==> config.mk <==
export PLATFORM = ihp-sg13g2
export DESIGN_NAME = smd_pad_encoder
export DESIGN_NICKNAME = d
export VERILOG_FILES = /design/src/rtl/smd_pad_pkg.sv /design/src/rtl/smd_th_filter.sv /design/src/rtl/smd_pad_encoder.sv
export SDC_FILE = /design/constraint.sdc
export NUM_CORES = 1
export LEC_CHECK = 0
export BUFFER_PORTS_ARGS = -buffer_cell sg13g2_buf_2
export CORE_ASPECT_RATIO = 1.5
export CORE_MARGIN = 20
export CORE_UTILIZATION = 52
export CTS_CLUSTER_SIZE = 5
export DETAILED_ROUTE_END_ITERATION = 6
export PLACE_DENSITY = 0.78
export SYNTH_ARGS = -nofsm -noshare
export SYNTH_HDL_FRONTEND = slang
export SYNTH_SLANG_ARGS = --single-unit
==> constraint.sdc <==
create_clock -name clk -period 1.04 [get_ports clk]
set_clock_uncertainty 0.05 [all_clocks]
set_input_delay 0.208 -clock clk [delete_from_list [all_inputs] [get_ports clk]]
set_output_delay 0.208 -clock clk [all_outputs]
set_load 0.05 [all_outputs]
==> src/rtl/smd_pad_pkg.sv <==
// Shared constants and helpers for the Mega Drive pad encoder.
// Pin indices address the packed output vector {p1,p2,p3,p4,p6,p9}.
package smd_pad_pkg;

    localparam int P1 = 5;
    localparam int P2 = 4;
    localparam int P3 = 3;
    localparam int P4 = 2;
    localparam int P6 = 1;
    localparam int P9 = 0;

    localparam logic [2:0] FC_0 = 3'd0;
    localparam logic [2:0] FC_1 = 3'd1;
    localparam logic [2:0] FC_2 = 3'd2;
    localparam logic [2:0] FC_3 = 3'd3;
    localparam logic [2:0] FC_4 = 3'd4;

    // Active-low button set as held for a burst; Home is already folded into md.
    typedef struct packed {
        logic up;
        logic dw;
        logic lf;
        logic rg;
        logic a;
        logic b;
        logic c;
        logic st;
        logic x;
        logic y;
        logic z;
        logic md;
    } btn_t;

    function automatic int calc_timeout_cyc(input int clk_hz, input int timeout_us);
        return (clk_hz / 1000000) * timeout_us;
    endfunction

endpackage

==> src/rtl/smd_th_filter.sv <==
// TH select conditioning: 2-FF synchroniser, level deglitch and edge pulses.
// th_fall/th_rise are asserted in the cycle before th_lvl takes the new level.
module smd_th_filter
    import smd_pad_pkg::*;
#(
    parameter int FILT_CYC = 2
) (
    input  logic clk,
    input  logic rst,
    input  logic p7,
    output logic th_lvl,
    output logic th_fall,
    output logic th_rise
);

    localparam int CW = (FILT_CYC > 1) ? $clog2(FILT_CYC) : 1;
    localparam logic [CW-1:0] CNT_LAST = CW'(FILT_CYC - 1);

    logic          sync1_r;
    logic          sync2_r;
    logic          lvl_r;
    logic [CW-1:0] cnt_r;
    logic          accept_s;

    // A differing level is accepted once it has been seen FILT_CYC samples in a row.
    always_comb begin
        accept_s = 1'b0;
        if ((sync2_r != lvl_r) && (cnt_r == CNT_LAST)) begin
            accept_s = 1'b1;
        end else begin
            accept_s = 1'b0;
        end
    end

    // Synchroniser, run-length counter and accepted level.
    always_ff @(posedge clk) begin
        if (rst) begin
            sync1_r <= 1'b1;
            sync2_r <= 1'b1;
            lvl_r   <= 1'b1;
            cnt_r   <= '0;
        end else begin
            sync1_r <= p7;
            sync2_r <= sync1_r;
            if (sync2_r == lvl_r) begin
                cnt_r <= '0;
            end else if (accept_s) begin
                lvl_r <= sync2_r;
                cnt_r <= '0;
            end else begin
                cnt_r <= cnt_r + CW'(1);
            end
        end
    end

    assign th_lvl  = lvl_r;
    assign th_fall = accept_s & ~sync2_r;
    assign th_rise = accept_s & sync2_r;

endmodule

==> src/rtl/smd_pad_encoder.sv <==
// Mega Drive pad encoder: phase counter, idle timer, burst snapshot and
// registered DB9 pin mux driven by the filtered TH select line.
module smd_pad_encoder
    import smd_pad_pkg::*;
#(
    parameter int CLK_HZ     = 10_000_000,
    parameter int TIMEOUT_US = 1500,
    parameter int FILT_CYC   = 2
) (
    input  logic       clk,
    input  logic       rst,
    input  logic       p7,
    input  logic       six_en,
    input  logic       up,
    input  logic       dw,
    input  logic       lf,
    input  logic       rg,
    input  logic       a,
    input  logic       b,
    input  logic       c,
    input  logic       st,
    input  logic       x,
    input  logic       y,
    input  logic       z,
    input  logic       md,
    input  logic       hm,
    output logic [5:0] p
);

    localparam int TIMEOUT_CYC = calc_timeout_cyc(CLK_HZ, TIMEOUT_US);
    localparam int TW          = $clog2(TIMEOUT_CYC + 1);
    localparam logic [TW-1:0] TIMEOUT_MAX = TW'(TIMEOUT_CYC);

    logic          th_lvl_s;
    logic          th_fall_s;
    logic          th_rise_s;
    logic [2:0]    fc_r;
    logic [2:0]    fc_nxt_s;
    logic [TW-1:0] timer_r;
    logic [TW-1:0] timer_nxt_s;
    logic          mode_r;
    logic          mode_nxt_s;
    logic          snap_load_s;
    btn_t          live_s;
    btn_t          snap_r;
    btn_t          src_s;
    logic [5:0]    p_nxt_s;
    logic [5:0]    p_r;

    smd_th_filter #(
        .FILT_CYC (FILT_CYC)
    ) u_th_filter (
        .clk     (clk),
        .rst     (rst),
        .p7      (p7),
        .th_lvl  (th_lvl_s),
        .th_fall (th_fall_s),
        .th_rise (th_rise_s)
    );

    assign live_s = {up, dw, lf, rg, a, b, c, st, x, y, z, (md & hm)};

    // Phase state: fall count, idle timer and latched protocol mode.
    always_ff @(posedge clk) begin
        if (rst) begin
            fc_r    <= FC_0;
            timer_r <= '0;
            mode_r  <= six_en;
        end else begin
            fc_r    <= fc_nxt_s;
            timer_r <= timer_nxt_s;
            mode_r  <= mode_nxt_s;
        end
    end

    // Next phase: an accepted edge always beats a coinciding timeout.
    always_comb begin
        fc_nxt_s    = fc_r;
        timer_nxt_s = timer_r;
        mode_nxt_s  = mode_r;
        snap_load_s = 1'b0;
        if (fc_r == FC_0) begin
            mode_nxt_s = six_en;
        end else begin
            mode_nxt_s = mode_r;
        end
        if (th_fall_s || th_rise_s) begin
            timer_nxt_s = '0;
            if (th_fall_s) begin
                case (fc_r)
                    FC_0: begin
                        fc_nxt_s    = FC_1;
                        snap_load_s = 1'b1;
                    end
                    FC_1:    fc_nxt_s = FC_2;
                    FC_2:    fc_nxt_s = mode_r ? FC_3 : FC_2;
                    FC_3:    fc_nxt_s = FC_4;
                    FC_4:    fc_nxt_s = FC_4;
                    default: fc_nxt_s = FC_0;
                endcase
            end else begin
                fc_nxt_s = fc_r;
            end
        end else if (timer_r == TIMEOUT_MAX) begin
            fc_nxt_s    = FC_0;
            timer_nxt_s = timer_r;
        end else begin
            fc_nxt_s    = fc_r;
            timer_nxt_s = timer_r + TW'(1);
        end
    end

    // Burst snapshot, captured on the fall that opens a burst.
    always_ff @(posedge clk) begin
        if (rst) begin
            snap_r <= '1;
        end else if (snap_load_s) begin
            snap_r <= live_s;
        end else begin
            snap_r <= snap_r;
        end
    end

    // Pin mux from the current phase and filtered TH level.
    always_comb begin
        p_nxt_s = 6'b111111;
        if (fc_r == FC_0) begin
            src_s = live_s;
        end else begin
            src_s = snap_r;
        end
        p_nxt_s[P6] = th_lvl_s ? src_s.b : src_s.a;
        p_nxt_s[P9] = th_lvl_s ? src_s.c : src_s.st;
        case (fc_r)
            FC_0, FC_1, FC_2: begin
                p_nxt_s[P1] = src_s.up;
                p_nxt_s[P2] = src_s.dw;
                p_nxt_s[P3] = th_lvl_s ? src_s.lf : 1'b0;
                p_nxt_s[P4] = th_lvl_s ? src_s.rg : 1'b0;
            end
            FC_3: begin
                p_nxt_s[P1] = th_lvl_s ? src_s.z  : 1'b0;
                p_nxt_s[P2] = th_lvl_s ? src_s.y  : 1'b0;
                p_nxt_s[P3] = th_lvl_s ? src_s.x  : 1'b0;
                p_nxt_s[P4] = th_lvl_s ? src_s.md : 1'b0;
            end
            FC_4: begin
                p_nxt_s[P1] = th_lvl_s ? src_s.up : 1'b1;
                p_nxt_s[P2] = th_lvl_s ? src_s.dw : 1'b1;
                p_nxt_s[P3] = th_lvl_s ? src_s.lf : 1'b1;
                p_nxt_s[P4] = th_lvl_s ? src_s.rg : 1'b1;
            end
            default: begin
                p_nxt_s = 6'b111111;
            end
        endcase
    end

    // Registered pin outputs.
    always_ff @(posedge clk) begin
        if (rst) begin
            p_r <= 6'b111111;
        end else begin
            p_r <= p_nxt_s;
        end
    end

    assign p = p_r;

endmodule

==> flow_summary.toml, run 1 <==
[timing]
worst_pin_slew_ns = 0.202
relSlewSlack_pct = 91.9
min_period_over_period_pct = 101
clock.fmax_mhz = 955
rsz0062_at_grt = "true"
min_period_ns = 1.05
setup_violations = 1
setup_ws_ns = -0.00761
drv_fanout = 0
hold_violations = 0
slew_viol_final = 0

[global_route]
grt_use_total_pct = 5.96
grt_pass1_wl_mm = 10.4
grt_antenna_before_repair = 0
overflow = 0
grt_pass1_vias = 1663
grt_max_degree = 9

[final_layout]
drive_gt1_share_pct = 18.6
fin_nets = 347
fill_cells = 354
final_cell_mix = "40 x tiehi, 34 x buf_1, 32 x dfrbpq_1, 32 x buf_2, 19 x nor2_1"
utilization_pct = 70.1
layout_commonest_cell = "tiehi"
diodes = 0
syn2layout_area_growth_pct = 26.7

[cts]
clock_path_buffers = 2
htreeDepth = 3
cts_tree = "built"
cts.sinks = 40
clk_pin_slew_ns = 0.04
insertion_delay_ns = 0.23
root_buffer = "buf_4"
numCtsBuffers = 9

[setup_path]
cp.arrival_ns = 1.11
worstSetupStartpointType = "flip-flop"
path_class = "flip-flop to flip-flop"
crit_slowest_cell = "dfrbpq_1"
critical_path.max_fanout = 5
cp_data_required_time_ns = 1.10
crit_chain = "nand3b_1, nor3_2, buf_2, buf_8, mux2_1, or2_1"
max_stage_delay_ns = 0.18
setup.worst_path.end_class = "flip-flop"

[synthesis]
synth-seq-cells = 40
syn_inst = 222
synth_warnings = 1
yosysSeqAreaShare_pct = 52.1
ys_types = 30
postSynthAreaPerCell_um2 = 16.9
syn-cell-area_um2 = 3760

[route]
drc = 0
post_drt_via_cell_ratio = 5.49
vias = 1800
avgRoutedWirePerCell_um = 19.9
wl_mm = 6.54
drtAntennaViolNets = 0
drtPass1Iterations = 4
drtIter0Drc = 121

[floorplan]
io_pins = 23
die_area_um2 = 15800
design.core.area_um2 = 6790
fp.dieH_um = 144
taps = 0
die_w_um = 109
start_util_pct = 55.3
row_count = 26

[placement]
place.gp.congestion = 0.483
detailedPlace.worstSlack_ns = 0.00181
io_buffers = 22
dp_hpwl_mm = 5.13

[min_path]
hp-class = "primary input to flip-flop"

[status]
status = "finished, violations left"
violations = "setup timing"

[flow_run]
maxCapViolCount = 0

[power_and_ir_drop]
total_power_mw = 2.89
ir_worst_vdd_mv = 6.55
leakage_nw = 147
power.density_nw_per_um2 = 606
[cells in the mapped netlist, drive strengths merged]
| cell type | instances | area (um^2) |
|---|---|---|
| nor2b | 13 | 118 |
| mux4 | 2 | 76.2 |
| tiehi | 1 | 7.26 |
| xnor2 | 8 | 116 |
| a22oi | 1 | 10.8 |
| nand2b | 14 | 127 |
| nand3 | 14 | 127 |
| a21o | 2 | 25.4 |
| or4 | 1 | 14.5 |
| nand3b | 5 | 63.5 |
| nor2 | 20 | 145 |
| inv | 8 | 43.5 |
| buf | 13 | 99.8 |
| nor3 | 5 | 52.6 |
| o21ai | 18 | 163 |
| and2 | 2 | 18.1 |
| mux2 | 3 | 54.4 |
| dfrbpq | 40 | 1960 |
| or2 | 6 | 54.4 |
| nor4 | 3 | 43.5 |
| a221oi | 4 | 58.1 |
| and3 | 2 | 25.4 |
| a21oi | 8 | 72.6 |
| xor2 | 5 | 72.6 |
| nand2 | 15 | 109 |
| nand4 | 7 | 76.2 |
| or3 | 2 | 25.4 |
[cells by family (layout without fill, tap and decap cells)]
| family | Yosys count | after routing | synth area share, % |
|---|---|---|---|
| XOR/XNOR | 13 | 13 | 5.02 |
| multiplexers | 5 | 5 | 3.47 |
| buffers and inverters | 21 | 88 | 3.81 |
| AND/OR/NAND/NOR | 109 | 109 | 26.6 |
| other | 1 | 40 | 0.193 |
| AO/OA/AOI/OAI | 33 | 33 | 8.78 |
| flip-flops | 40 | 40 | 52.1 |
[power by group]
group / switching (mW) / internal, mW / total (mW)
clock: 0.319 / 0.316 / 0.635
sequential: 0.0127 / 2.03 / 2.05
combinational: 0.116 / 0.0878 / 0.204
total: 0.448 / 2.44 / 2.89
[per-layer routing]
metal   up-vias  wire (um)  track usage, %
Metal5        -          0               0
Metal1      970          -               -
Metal3       40       2300            7.32
Metal2      790       4040            17.9
Metal4        0        198               0
[cell type report]
cell class              instances  area [um^2]  share of cell area (%)
repair buffers                 71          646                    13.6
inverters                       8         43.5                   0.914
multi-input cells             160         1680                    35.2
clock buffers                   9          131                    2.74
tie cells                      40          290                    6.10
flip-flops and latches         40         1970                    41.4
[per-stage QoR]
stage	area (um^2)	std cells	hold WS (ns)	TNS, ns
floorplan	4050	261	0.216	0
global placement	4480	313	0.222	0
detailed placement	4480	313	0.226	0
CTS	4620	323	0.0835	0
global route	4760	328	0.0670	-0.227
finish	4760	328	0.0941	-0.00761
[worst max-delay path: cells and delay by family, from the launching register on]
| family | cells | cell delay, ns |
|---|---|---|
| flops | 1 | 0.18 |
| buf+inv | 2 | 0.19 |
| simple gates | 3 | 0.36 |
| mux | 1 | 0.15 |
[flip-flops by register name (all words and copies together), names as in the netlist]
signal,cells
u_th_filter.sync2_r,1
u_th_filter.sync1_r,1
p,6
u_th_filter.th_lvl,1
fc_r,3
u_th_filter.cnt_r,1
mode_r,1
timer_r,14
snap_r,12
[worst paths after layout]
path | cells past startpoint | slack [ns] | startpoint | endpoint
setup / recovery | 6 | -0.008 | u_th_filter.sync2_r | snap_r[9]
hold / removal | 2 | 0.09 | p7 | u_th_filter.sync1_r
setup reg to reg | 6 | -0.008 | u_th_filter.sync2_r | snap_r[9]
hold reg to reg | 1 | 0.24 | u_th_filter.sync1_r | u_th_filter.sync2_r
[timing repair]
action	CTS	global route
pin swaps	0	10
setup buffers	1	5
hold buffers	0	0
setup endpoints to repair	4	27
endpoints found under the hold margin	0	0
gates resized for setup	1	25
Note: power is estimated with default switching activity, not from simulation.
==> inputs of run 2 (changes only) <==
--- a/config.mk
+++ b/config.mk
@@ -6,12 +6,14 @@
 export NUM_CORES = 1
 export LEC_CHECK = 0
 export BUFFER_PORTS_ARGS = -buffer_cell sg13g2_buf_2
+export CELL_PAD_IN_SITES_DETAIL_PLACEMENT = 0
+export CELL_PAD_IN_SITES_GLOBAL_PLACEMENT = 1
 export CORE_ASPECT_RATIO = 1.5
 export CORE_MARGIN = 20
-export CORE_UTILIZATION = 52
+export CORE_UTILIZATION = 42
 export CTS_CLUSTER_SIZE = 5
 export DETAILED_ROUTE_END_ITERATION = 6
-export PLACE_DENSITY = 0.78
+export PLACE_DENSITY = 0.77
 export SYNTH_ARGS = -nofsm -noshare
 export SYNTH_HDL_FRONTEND = slang
 export SYNTH_SLANG_ARGS = --single-unit
==> run 2 against run 1 <==
The run now ends clean. Global-route usage down 0.79 points. Flip-flop and latch count unchanged. Cell area up 0.23%. Non-clock buffer count up 2. Sequential power about the same. Fmax up 4.8%. Sequential share of layout area down 0.13 points. Register-to-register slack better by 0.05 ns. Count of clock-buffer cells in the layout unchanged. Final cell count up 0.61%. Utilization down 13 points. Largest cell class unchanged. Largest power group unchanged.
==> flow_summary.toml, run 2 (synthesis gave the netlist of run 1 again) <==
[status]
status = "finished clean"

[setup_path]
cp.arrival_ns = 1.06
reg2reg_slack_ns = 0.04
path_class = "flip-flop to flip-flop"
path_buf_inv = 0
max_stage_delay_ns = 0.25
critical_path.max_fanout = 3
crit_slowest_cell = "or4_1"
cp_data_required_time_ns = 1.10
cpLargestDelayFamily = "simple AND/OR/NAND/NOR gates"
worstSetupStartpointType = "flip-flop"
crit_chain = "nand4_1, or4_1, or3_1, a21oi_1"
setup.worst_path.end_class = "flip-flop"

[cts]
cts_tree = "built"
cts.sinks = 40
root_buffer = "buf_4"
numCtsBuffers = 9
clock_path_buffers = 2
clk_pin_slew_ns = 0.04
htreeDepth = 3
insertion_delay_ns = 0.23
holdBufCountCts = 0

[global_route]
grt_pass1_wl_mm = 10.3
grt_max_degree = 9
grt_use_total_pct = 5.16
grt_antenna_before_repair = 0
overflow = 0
grt_pass1_vias = 1722

[timing]
whs_ns = 0.0968
rsz0062_at_grt = "true"
relSlewSlack_pct = 91.6
hold_violations = 0
setup_violations = 0
slew_viol_final = 0
drv_fanout = 0
worst_pin_slew_ns = 0.212
min_period_ns = 1.00
final.setup.tns_ns = 0
clock.fmax_mhz = 1000
min_period_over_period_pct = 96.1
setup_ws_ns = 0.0401

[floorplan]
die_area_um2 = 18300
die_w_um = 117
row_count = 29
start_util_pct = 44.7
design.core.area_um2 = 8420
fp.dieH_um = 156
io_pins = 23
taps = 0

[final_layout]
syn2layout_area_growth_pct = 27.0
final_cell_mix = "40 x tiehi, 35 x buf_1, 33 x dfrbpq_1, 33 x buf_2, 19 x nor2_1"
fin_area_um2 = 4770
instances_no_fill = 330
diodes = 0
regMostFlops = "timer_r"
largest_reg_flops = 14
layout_commonest_cell = "tiehi"
fin_nets = 349
drive_gt1_share_pct = 19.1

[power_and_ir_drop]
power.density_nw_per_um2 = 605
leakage_nw = 246
ir_worst_vdd_mv = 3.97

[route]
drtIter0Drc = 86
avgRoutedWirePerCell_um = 19.3
drc = 0
post_drt_via_cell_ratio = 5.20
vias = 1717
wl_mm = 6.37
drtPass1Iterations = 4
drtAntennaViolNets = 0

[flow_run]
maxCapViolCount = 0

[placement]
dp_hpwl_mm = 4.98
post_dp_cell_area_um2 = 4500
place_inst = 315
io_buffers = 22
detailedPlace.worstSlack_ns = -0.00236
place.gp.congestion = 0.461

[min_path]
hp-class = "primary input to flip-flop"
## run 2: final timing paths
path	cells after the start	endpoint	start
max reg2reg	4	timer_r[12]	timer_r[3]
max	4	timer_r[12]	timer_r[3]
min	2	u_th_filter.sync1_r	p7
min reg2reg	1	timer_r[0]	timer_r[0]
## run 2: final cells by class
cell class | instances | area (um^2)
clock buffers | 9 | 131
fillers | 485 | 3650
multi-input cells | 160 | 1680
tie cells | 40 | 290
flip-flops and latches | 40 | 1970
repair buffers | 73 | 653
inverters | 8 | 43.5
## run 2: power breakdown
group	total (mW)	internal [mW]	switching, mW
Clock	0.640	0.317	0.323
Combinational	0.204	0.0869	0.117
Sequential	2.05	2.03	0.0125
## run 2: per-layer routing
| layer | track usage (%) | wire (um) |
|---|---|---|
| Metal2 | 15.5 | 4120 |
| Metal3 | 6.45 | 2150 |
| Metal5 | 0 | 0 |
| Metal4 | 0 | 97 |
## run 2: metrics by stage
| step | power, mW | util [%] |
|---|---|---|
| 6_report | 2.89 | 56.7 |
| 5_1_grt | 3.00 | 56.7 |
| 4_1_cts | 2.90 | 55.2 |
| 3_5_place_dp | 2.26 | 53.5 |
| 3_3_place_gp | 2.26 | 53.5 |
| 2_1_floorplan | 2.18 | - |
## run 2: what timing repair did
item / in CTS / in global routing
setup buffers: 2 / 4
cloned: 0 / 0
gates resized for setup: 0 / 27
pin swaps: 2 / 16
endpoints found under the setup margin: 3 / 27
==> inputs of run 3 (changes only) <==
--- a/config.mk
+++ b/config.mk
@@ -14,6 +14,7 @@
 export CTS_CLUSTER_SIZE = 5
 export DETAILED_ROUTE_END_ITERATION = 6
 export PLACE_DENSITY = 0.77
+export REMOVE_ABC_BUFFERS = 1
 export SYNTH_ARGS = -nofsm -noshare
 export SYNTH_HDL_FRONTEND = slang
 export SYNTH_SLANG_ARGS = --single-unit
==> run 3 against run 2 <==
Die area stayed put. Setup slack worse by 0.019 ns. Critical path depth stayed put. Combinational power is 2% lower. Cell area is 0.53% lower. Critical path type unchanged. Largest cell class unchanged.
==> flow_summary.toml, run 3 (synthesis gave the netlist of run 1 again) <==
[cts]
root_buffer = "buf_4"
insertion_delay_ns = 0.23
clock_path_buffers = 2
numCtsBuffers = 9
htreeDepth = 3
holdBufCountCts = 0
clk_pin_slew_ns = 0.04
cts.sinks = 40
cts_tree = "built"

[global_route]
grt_max_degree = 9
grt_pass1_wl_mm = 10.8
grt_pass1_vias = 1752
grt_use_total_pct = 5.40
overflow = 0
grt_antenna_before_repair = 0

[timing]
setup_ws_ns = 0.0213
setup_violations = 0
slew_viol_final = 0
clock.fmax_mhz = 982
min_period_over_period_pct = 98.0
hold_violations = 0
relSlewSlack_pct = 91.6
rsz0062_at_grt = "true"
worst_pin_slew_ns = 0.211
whs_ns = 0.0999
drv_fanout = 0
final.setup.tns_ns = 0
min_period_ns = 1.02

[final_layout]
fin_nets = 340
diodes = 0
final_cell_mix = "40 x tiehi, 34 x dfrbpq_1, 31 x buf_2"
largest_reg_flops = 14
regMostFlops = "timer_r"
fin_area_um2 = 4750
layout_commonest_cell = "tiehi"
syn2layout_area_growth_pct = 26.3
drive_gt1_share_pct = 20.2
instances_no_fill = 321
utilization_pct = 56.4

[floorplan]
row_count = 29
taps = 0
io_pins = 23
design.core.area_um2 = 8420
die_area_um2 = 18300
fp.dieH_um = 156
die_w_um = 117
start_util_pct = 44.7

[setup_path]
reg2reg_from = "timer_r[0]"
cp.arrival_ns = 1.07
setup.worst_path.end_class = "flip-flop"
path_class = "flip-flop to flip-flop"
critical_path.max_fanout = 4
cp-startpoint = "timer_r[0]"
worstSetupStartpointType = "flip-flop"
cp_data_required_time_ns = 1.10

[power_and_ir_drop]
ir_worst_vdd_mv = 4.19
power.density_nw_per_um2 = 609
total_power_mw = 2.89
leakage_nw = 250

[flow_run]
maxCapViolCount = 0

[placement]
io_buffers = 22
detailedPlace.worstSlack_ns = -0.0171
place_inst = 306
post_dp_cell_area_um2 = 4470
place.gp.congestion = 0.467
dp_hpwl_mm = 5.25

[route]
drtAntennaViolNets = 0
vias = 1730
drc = 0
drtPass1Iterations = 4
drtIter0Drc = 74
wl_mm = 6.68
post_drt_via_cell_ratio = 5.39
avgRoutedWirePerCell_um = 20.8

[min_path]
hp-class = "primary input to flip-flop"
hp-start = "p7"

[status]
status = "finished clean"
[run 3: final timing paths]
kind | end | cells past startpoint | slack [ns]
setup / recovery | timer_r[12] | 4 | 0.02
hold / removal | u_th_filter.sync1_r | 2 | 0.1
setup reg to reg | timer_r[12] | 4 | 0.02
hold reg to reg | u_th_filter.sync2_r | 1 | 0.25
[run 3: worst max-delay path, cell delays in order, from the launching register on]
cell	delay, ns
dfrbpq_2	0.21
nand4_1	0.14
or4_1	0.28
or3_1	0.15
a21oi_1	0.07
[run 3: power by group]
part	internal [mW]	switching, mW	total (mW)
sequential	2.03	0.0154	2.05
clock	0.317	0.326	0.643
combinational	0.0857	0.113	0.199
[run 3: metal layers]
layer   track usage [%]  wire length (um)  vias to the layer above
Metal5                0                 0                        -
Metal4            0.236               246                        0
Metal3             6.30              2170                       34
Metal2             16.5              4270                      741
Metal1                -                 -                      955
[run 3: layout make-up]
class                           count  area (um^2)
Timing Repair Buffer               64          639
Tie cell                           40          290
Fill cell                         483         3670
Sequential cell                    40         1970
Multi-Input combinational cell    160         1670
Inverter                            8         43.5
Clock buffer                        9          131
[run 3: timing repair]
action / 4_1_cts / 5_1_grt
gates resized for setup: 1 / 25
setup buffers: 0 / 6
hold endpoints to repair: 0 / 0
pin swaps: 1 / 14
endpoints found under the setup margin: 5 / 25
